File: config.mk
export PLATFORM = ihp-sg13g2
export DESIGN_NAME = serial_mem_loader
export DESIGN_NICKNAME = d
export VERILOG_FILES = /design/src/rtl/serial_mem_loader.sv
export SDC_FILE = /design/constraint.sdc
export NUM_CORES = 1
export LEC_CHECK = 0
export BUFFER_PORTS_ARGS = -buffer_cell sg13g2_buf_2
export CAP_MARGIN = 20
export CORE_MARGIN = 35
export CORE_UTILIZATION = 50
export DETAILED_ROUTE_END_ITERATION = 8
export PLACE_DENSITY = 0.72
export SLEW_MARGIN = 20
export SYNTH_ARGS = -nofsm -noshare
export SYNTH_HDL_FRONTEND = slang
export SYNTH_SLANG_ARGS = --single-unit
File: constraint.sdc
create_clock -name clk -period 1.8 [get_ports clk]
set_clock_uncertainty 0.2 [all_clocks]
set_input_delay 0.09 -clock clk [delete_from_list [all_inputs] [get_ports clk]]
set_output_delay 0.09 -clock clk [all_outputs]
set_load 0.1 [all_outputs]
File: src/rtl/serial_mem_loader.sv
// Serial command loader: parses a UART byte stream and issues 32-bit
// word reads/writes on the memory-controller CPU port.
module serial_mem_loader #(
  parameter int ASIZE   = 20,
  parameter int DSIZE   = 32,
  parameter int TIMEOUT = 5000000
) (
  input  logic             clk,
  input  logic             reset_b,
  input  logic [7:0]       rx_data,
  input  logic             rx_valid,
  output logic             rx_ready,
  output logic [7:0]       tx_data,
  output logic             tx_valid,
  input  logic             tx_ready,
  output logic             ext_cs_b,
  output logic             rnw,
  output logic [ASIZE-1:0] addr,
  output logic [DSIZE-1:0] dout,
  input  logic [DSIZE-1:0] din,
  input  logic             clken,
  output logic             busy
);

  localparam int TW = $clog2(TIMEOUT + 1);
  localparam logic [TW-1:0] TO_MAX = TW'(TIMEOUT);

  typedef enum logic [2:0] {
    IDLE, HDR, WFILL, WBUS, RBUS, RSEND, ACK, ERR
  } state_t;

  state_t           state_q;
  logic             wr_q;
  logic             en_q;
  logic [2:0]       bc_q;
  logic [15:0]      cnt_q;
  logic [31:0]      hdr_q;
  logic [ASIZE-1:0] addr_q;
  logic [DSIZE-1:0] dout_q;
  logic [DSIZE-1:0] rd_q;
  logic [7:0]       txd_q;
  logic             txv_q;
  logic             csb_q;
  logic             rnw_q;
  logic [TW-1:0]    to_q;

  logic        rx_fire;
  logic        tx_fire;
  logic [39:0] hdr_w;
  logic        unused_hdr;

  assign rx_ready = en_q & ((state_q == IDLE) |
                            (state_q == HDR)  |
                            (state_q == WFILL));
  assign busy     = (state_q != IDLE);
  assign tx_data  = txd_q;
  assign tx_valid = txv_q;
  assign ext_cs_b = csb_q;
  assign rnw      = rnw_q;
  assign addr     = addr_q;
  assign dout     = dout_q;

  assign rx_fire    = rx_valid & rx_ready;
  assign tx_fire    = txv_q & tx_ready;
  assign hdr_w      = {hdr_q, rx_data};
  assign unused_hdr = ^hdr_w;

  always_ff @(posedge clk or negedge reset_b) begin
    if (!reset_b) begin
      state_q <= IDLE;
      wr_q    <= 1'b0;
      en_q    <= 1'b0;
      bc_q    <= '0;
      cnt_q   <= '0;
      hdr_q   <= '0;
      addr_q  <= '0;
      dout_q  <= '0;
      rd_q    <= '0;
      txd_q   <= '0;
      txv_q   <= 1'b0;
      csb_q   <= 1'b1;
      rnw_q   <= 1'b1;
      to_q    <= '0;
    end else begin
      en_q <= 1'b1;
      case (state_q)
        IDLE: begin
          to_q <= '0;
          if (rx_fire) begin
            if (rx_data == 8'h57 || rx_data == 8'h52) begin
              wr_q    <= (rx_data == 8'h57);
              bc_q    <= '0;
              state_q <= HDR;
            end else begin
              txd_q   <= 8'h3F;
              txv_q   <= 1'b1;
              state_q <= ERR;
            end
          end
        end
        HDR: begin
          if (rx_fire) begin
            to_q  <= '0;
            hdr_q <= hdr_w[31:0];
            bc_q  <= bc_q + 3'd1;
            if (bc_q == 3'd4) begin
              bc_q   <= '0;
              addr_q <= hdr_w[16 +: ASIZE];
              cnt_q  <= hdr_w[15:0];
              if (hdr_w[15:0] == 16'd0) begin
                txd_q   <= 8'h2E;
                txv_q   <= 1'b1;
                state_q <= ACK;
              end else if (wr_q) begin
                state_q <= WFILL;
              end else begin
                csb_q   <= 1'b0;
                rnw_q   <= 1'b1;
                state_q <= RBUS;
              end
            end
          end else if (to_q == TO_MAX) begin
            txd_q   <= 8'h21;
            txv_q   <= 1'b1;
            state_q <= ERR;
          end else begin
            to_q <= to_q + TW'(1);
          end
        end
        // Little-endian assembly: first byte ends up in dout[7:0].
        WFILL: begin
          if (rx_fire) begin
            to_q   <= '0;
            dout_q <= {rx_data, dout_q[DSIZE-1:8]};
            bc_q   <= bc_q + 3'd1;
            if (bc_q == 3'd3) begin
              bc_q    <= '0;
              csb_q   <= 1'b0;
              rnw_q   <= 1'b0;
              state_q <= WBUS;
            end
          end else if (to_q == TO_MAX) begin
            txd_q   <= 8'h21;
            txv_q   <= 1'b1;
            state_q <= ERR;
          end else begin
            to_q <= to_q + TW'(1);
          end
        end
        WBUS: begin
          if (clken) begin
            csb_q  <= 1'b1;
            rnw_q  <= 1'b1;
            addr_q <= addr_q + ASIZE'(1);
            cnt_q  <= cnt_q - 16'd1;
            if (cnt_q == 16'd1) begin
              txd_q   <= 8'h2E;
              txv_q   <= 1'b1;
              state_q <= ACK;
            end else begin
              state_q <= WFILL;
            end
          end
        end
        RBUS: begin
          if (clken) begin
            rd_q    <= din;
            txd_q   <= din[7:0];
            txv_q   <= 1'b1;
            csb_q   <= 1'b1;
            addr_q  <= addr_q + ASIZE'(1);
            cnt_q   <= cnt_q - 16'd1;
            bc_q    <= '0;
            state_q <= RSEND;
          end
        end
        RSEND: begin
          if (tx_fire) begin
            rd_q  <= rd_q >> 8;
            txd_q <= rd_q[15:8];
            bc_q  <= bc_q + 3'd1;
            if (bc_q == 3'd3) begin
              bc_q <= '0;
              if (cnt_q == 16'd0) begin
                txd_q   <= 8'h2E;
                state_q <= ACK;
              end else begin
                txv_q   <= 1'b0;
                csb_q   <= 1'b0;
                rnw_q   <= 1'b1;
                state_q <= RBUS;
              end
            end
          end
        end
        ACK, ERR: begin
          if (tx_fire) begin
            txv_q   <= 1'b0;
            state_q <= IDLE;
          end
        end
        default: state_q <= IDLE;
      endcase
    end
  end

endmodule

# Word-level counts from Yosys, hierarchy flattened
# Cells that the tools add are included.
# totals
wordCells	169
in_bits	45
output_inout_bits	65
reg_bits	170
# classes
mux	84
bitwise_logic	5
add_sub_neg	4
n_eq_ne	35
reduce_logical	27
# op_table
op	count
8-bit 2-to-1 mux	13
3-bit 2-to-1 mux	23
32-bit 2-to-1 mux	2
32-bit case mux with 2 select lines	1
20-bit 2-to-1 mux	3
16-bit 2-to-1 mux	3
8-bit case mux with 6 select lines	1
23-bit 2-to-1 mux	2
23-bit case mux with 2 select lines	1
20-bit case mux with 2 select lines	1
16-bit logical NOT	2
16-bit case mux with 2 select lines	1
2-bit inequality test (second input constant)	14
1-bit 2-to-1 mux	27
23-bit by 1-bit adder with 23-bit output (second input constant)	1
23-bit == test (second input constant)	1
11-bit AND reduction	2
3-bit case mux with 7 select lines	1
20-bit by 1-bit adder with 20-bit output (second input constant)	1
16-bit by 1-bit == test with 1-bit output (second input constant)	1
8-bit by 7-bit == test with 1-bit output (second input constant)	2
16-bit by 1-bit subtractor with 16-bit output (second input constant)	1
3-bit == test (second input constant)	5
3-bit case mux with 5 select lines	1
other kinds (26)	45

# Logic depth before layout (Yosys ltp)
# logic_depth
depth_word	7
mapped_depth	11

# Worst setup path after synthesis
# OpenSTA, ideal clock, no wires.
# synth_timing
path_type	reg-to-reg
start	reg addr_q[0] (netlist: addr[0])
end	reg addr_q[15] (netlist: addr[15])
synth_period_minus_slack_ns	1.870
setup_slack_ns	-0.070
stages_incl_launch_ff	10
path_buffers	2
arrival_time_ns	1.545
path_cell_list	dfrbpq_1 and3_1 buf_2 nand3_1 buf_2 nor3_2 nand3_1 nor2_1 a21o_1 a21oi_1
# synth_between
elab_chain_len	3
# synth_rtl
element	line	rtl
from (decl)	38	logic [ASIZE-1:0] addr_q;
from (signal assigned)	108	addr_q <= hdr_w[16 +: ASIZE];
from (signal assigned)	154	addr_q <= addr_q + ASIZE'(1);
from (signal assigned)	171	addr_q <= addr_q + ASIZE'(1);
20-bit by 1-bit adder with 20-bit output	154, 171	
20-bit 2-to-1 mux	151, 166	
20-bit case mux with 2 select lines	86	case (state_q)
# Every way passes these cells. The select of a mux whose other input is x is not followed.
# A chain may end at the register's enable or synchronous reset.

# Final worst setup path
# layout_timing
start	in rx_data[7]
end	reg txd_q[2] (netlist: tx_data[2])
# layout_between
elab_chain_len	4
# layout_rtl
element	line	rtl
from (decl)	10	input logic [7:0] rx_data,
8-bit by 7-bit == test with 1-bit output	90	if (rx_data == 8'h57 || rx_data == 8'h52) begin
1-bit logical OR	90	
2-bit inequality test (no line)	n/a	
10-bit AND reduction (no line) *	n/a	
to (signal assigned)	168	txd_q <= din[7:0];
to (signal assigned)	180	txd_q <= rd_q[15:8];
to (decl)	41	logic [7:0] txd_q;
# Every way passes the cells marked *; elsewhere a longest branch is shown, timed or not.

==> insert_results.sql <==
INSERT INTO impl_metrics (metric_group, metric, value, unit) VALUES
('drt', 'detailroute.via_count', '7114', ''),
('worst_hold_path', 'class_of_the_tightest_hold_or_removal_check', 'in2reg', ''),
('sta', 'fin_setup_tns', '0', 'ns'),
('final_layout', 'drive_gt1_frac', '0.1793', ''),
('synthesis', 'synth_area_per_cell', '17.77', 'um2'),
('critical_path', 'critPathCaptureType', 'flip-flop', ''),
('sta', 'final.min_clock_period', '1.757', 'ns'),
('grt', 'first_global_vias', '7158', ''),
('final_layout', 'synthToLayoutAreaGrowth', '24.45', '%'),
('drt', 'wl_per_cell', '28.56', 'um'),
('placement', 'hpwl', '23640', 'um'),
('drt', 'post-route-drc-count', '0', ''),
('outcome', 'failed_checks', 'fanout limit', ''),
('power', 'sequentialPowerShare', '0.432', ''),
('critical_path', 'worst-r2r-setup-slack', '0.09', 'ns'),
('run', 'maxcap_viol_count', '0', ''),
('sta', 'max_freq', '0.5693', 'GHz'),
('clock_tree', 'cts-buffers-inserted', '49', ''),
('sta', 'worstMarginPinSlew', '0.3147', 'ns'),
('placement', 'dpl-instance-area', '16680', 'um2'),
('grt', 'grt_start_max_net_pins', '17', ''),
('drt', 'detailedRoute.firstPassIterationCount', '5', ''),
('clock_tree', 'insertion_delay', '0.38', 'ns'),
('final_layout', 'final_design_area_no_fill', '19020', 'um2'),
('sta', 'hold_ws', '0.08048', 'ns'),
('placement', 'numPortBuffers', '109', ''),
('power', 'power-per-cell-area', '909.5', 'nW/um2'),
('final_layout', 'final_util', '0.6401', ''),
('synthesis', 'synth.distinct_cells', '37', ''),
('critical_path', 'cp.required', '1.86', 'ns'),
('critical_path', 'crit_path_max_fanout', '5', ''),
('power', 'vdd.ir_drop.worst', '37160', 'uV'),
('die', 'die_area', '59950', 'um2'),
('synthesis', 'ys_warn_count', '1', ''),
('sta', 'post-route-worst-setup-slack', '0.04346', 'ns'),
('sta', 'number_of_hold_slack_violations_in_the_final_timing_report', '0', ''),
('power', 'fin_total_pwr', '17.30', 'mW'),
('clock_tree', 'cts.path.max_buffers', '3', ''),
('power', 'clockPowerShare', '0.220', ''),
('final_layout', 'num_antenna_cells', '0', ''),
('grt', 'global_route.usage.total', '0.06912', ''),
('placement', 'place_worst_setup_slack', '0.08929', 'ns'),
('drt', 'viasPerCell', '6.284', ''),
('sta', 'fanout_violations', '1', ''),
('clock_tree', 'cts_tree', 'built', ''),
('final_layout', 'layout.cells.non_filler', '1132', ''),
('clock_tree', 'cts.clk_slew.worst_paths', '0.03', 'ns'),
('clock_tree', 'clock_sink_count', '162', ''),
('sta', 'finalSetupViolCount', '0', ''),
('outcome', 'run_status', 'complete, but fails checks', ''),
('placement', 'numPlacedInstances', '1026', ''),
('critical_path', 'crit_type', 'in2reg', ''),
('grt', 'use_metal4', '0.002323', ''),
('worst_hold_path', 'hold_path_depth', '4', ''),
('drt', 'postRouteAntennaNets', '0', ''),
('power', 'combinational_power_share', '0.348', ''),
('grt', 'grt_pass1_wl', '48890', 'um'),
('synthesis', 'postSynthRegisterBits', '162', ''),
('drt', 'drt-initial-drc-count', '330', ''),
('die', 'chipHeight', '244.9', 'um'),
('synthesis', 'post_synthesis_instance_total', '860', ''),
('synthesis', 'synth_top_flop_cell', 'dfrbpq_1', ''),
('die', 'design.portCount', '110', ''),
('placement', 'place_congestion', '0.5547', ''),
('power', 'sw_pwr', '5.820', 'mW'),
('sta', 'final.period_utilization', '0.9759', ''),
('clock_tree', 'cts.htree.levels', '5', ''),
('power', 'cellInternalPower', '11.48', 'mW'),
('synthesis', 'mappedNetlistArea', '15290', 'um2'),
('drt', 'final_wirelength', '32330', 'um'),
('die', 'effective_utilization_at_floorplan', '0.5143', '');
kinds of logic after synthesis:
| logic type | Yosys count | share of synthesized area |
|---|---|---|
| XOR/XNOR | 23 | 0.02184 |
| multiplexers | 97 | 0.1151 |
| buffers and inverters | 108 | 0.05615 |
| AO/OA/AOI/OAI | 201 | 0.1284 |
| AND/OR/NAND/NOR | 268 | 0.1588 |
| other | 1 | 0.0004748 |
| flip-flops | 162 | 0.5192 |
Yosys cell counts (4+ instances only):
cell type  instances  share of area
nor2_1            68          0.032
nor4_1            10         0.0071
nand2_1           58          0.028
xor2_1            12          0.011
mux2_1            97           0.12
or2_1              9         0.0053
nand4_1           15          0.011
and3_1             7         0.0058
inv_1             41          0.015
nor3_1            13         0.0077
nand2b_1          17          0.010
o21ai_1          111          0.066
buf_1             37          0.018
and2_1            12         0.0071
buf_2             18          0.011
a21o_1            19          0.016
nand3_1           31          0.018
buf_8              4         0.0062
xnor2_1           11          0.010
nor4_2             7          0.010
a21oi_1           40          0.024
a22oi_1           27          0.019
dfrbpq_1         162           0.52
nor2b_1            7         0.0042
buf_4              7         0.0066
routing by layer:
metal / wire length [um] / vias up
Metal1: - / 3681
Metal2: 16520 / 3255
Metal3: 14710 / 172
Metal4: 1080 / 6
Metal5: 20 / -
layout by cell type (no fill, tap or decap), types with 2 or more instances in the layout:
master / count
nand2b_1: 17
nor3_1: 11
nor2b_1: 7
nand2b_2: 2
nand3_1: 31
a221oi_1: 3
dfrbpq_1: 157
buf_4: 2
nor2_1: 68
o21ai_1: 111
and2_1: 12
nor4_1: 10
a21oi_1: 39
mux2_1: 97
dlygate4sd3_1: 43
xor2_1: 12
inv_1: 43
a21o_1: 19
dfrbpq_2: 5
nand2_1: 57
xnor2_1: 11
nor2_2: 2
or2_1: 9
buf_1: 116
nand3b_1: 3
buf_8: 40
a22oi_1: 27
buf_16: 16
and3_1: 7
nor4_2: 7
nor3_2: 5
nand4_1: 15
buf_2: 119
a21oi_2: 2
worst paths after layout:
kind / startpoint / end
worst max-delay path: rx_data[7] / tx_data[2]$_DFFE_PN0P_
min in group asynchronous: reset_b / bc_q[0]$_DFFE_PN0P_
max in group asynchronous: reset_b / dout[28]$_DFFE_PN0P_
worst min register to register: rd_q[31]$_DFFE_PN0P_ / rd_q[31]$_DFFE_PN0P_
worst max register to register: state_q[0]$_DFFE_PN0P_ / tx_data[2]$_DFFE_PN0P_
worst min-delay path: din[24] / rd_q[24]$_DFFE_PN0P_
layout make-up:
type,count,area (um2)
Clock inverter,2,10.89
Timing Repair Buffer,287,2818
Fill cell,1399,10700
Tie cell,1,7.258
Clock buffer,49,1504
Multi-Input combinational cell,589,6508
Sequential cell,162,7945
Inverter,42,230.4
critical path, cell delays in order:
cell and delay, ns:
dlygate4sd3_1 0.38, buf_2 0.11, nor3_1 0.19, nand4_1 0.32, o21ai_1 0.20, a21oi_2 0.07
nand3_1 0.06, buf_4 0.11, buf_1 0.11, a21oi_1 0.06, a21o_1 0.12
repair_timing:
item | in CTS | in global routing
gates resized for setup | 0 | 7
hold endpoints to repair | 76 | 0
endpoints found under the setup margin | 0 | 13
hold buffers | 43 | 0
setup buffers | 0 | 12
state kept, by name, summed over array words and instances (netlist names), 3 cells and up:
name     cells
dout        32
hdr_q       28
rd_q        24
to_q        23
addr        20
cnt_q       16
tx_data      8
bc_q         3
state_q      3
power by group through the flow:
stage	Clock [mW]	Sequential [mW]	Combinational, mW
CTS	3.84	7.48	5.95
floorplan	0	8.87	3.02
global placement	0	7.49	5.80
global route	4.00	7.61	6.46
finish	3.81	7.48	6.02
detailed placement	0	7.51	5.87
(Power assumes the default switching activity.)
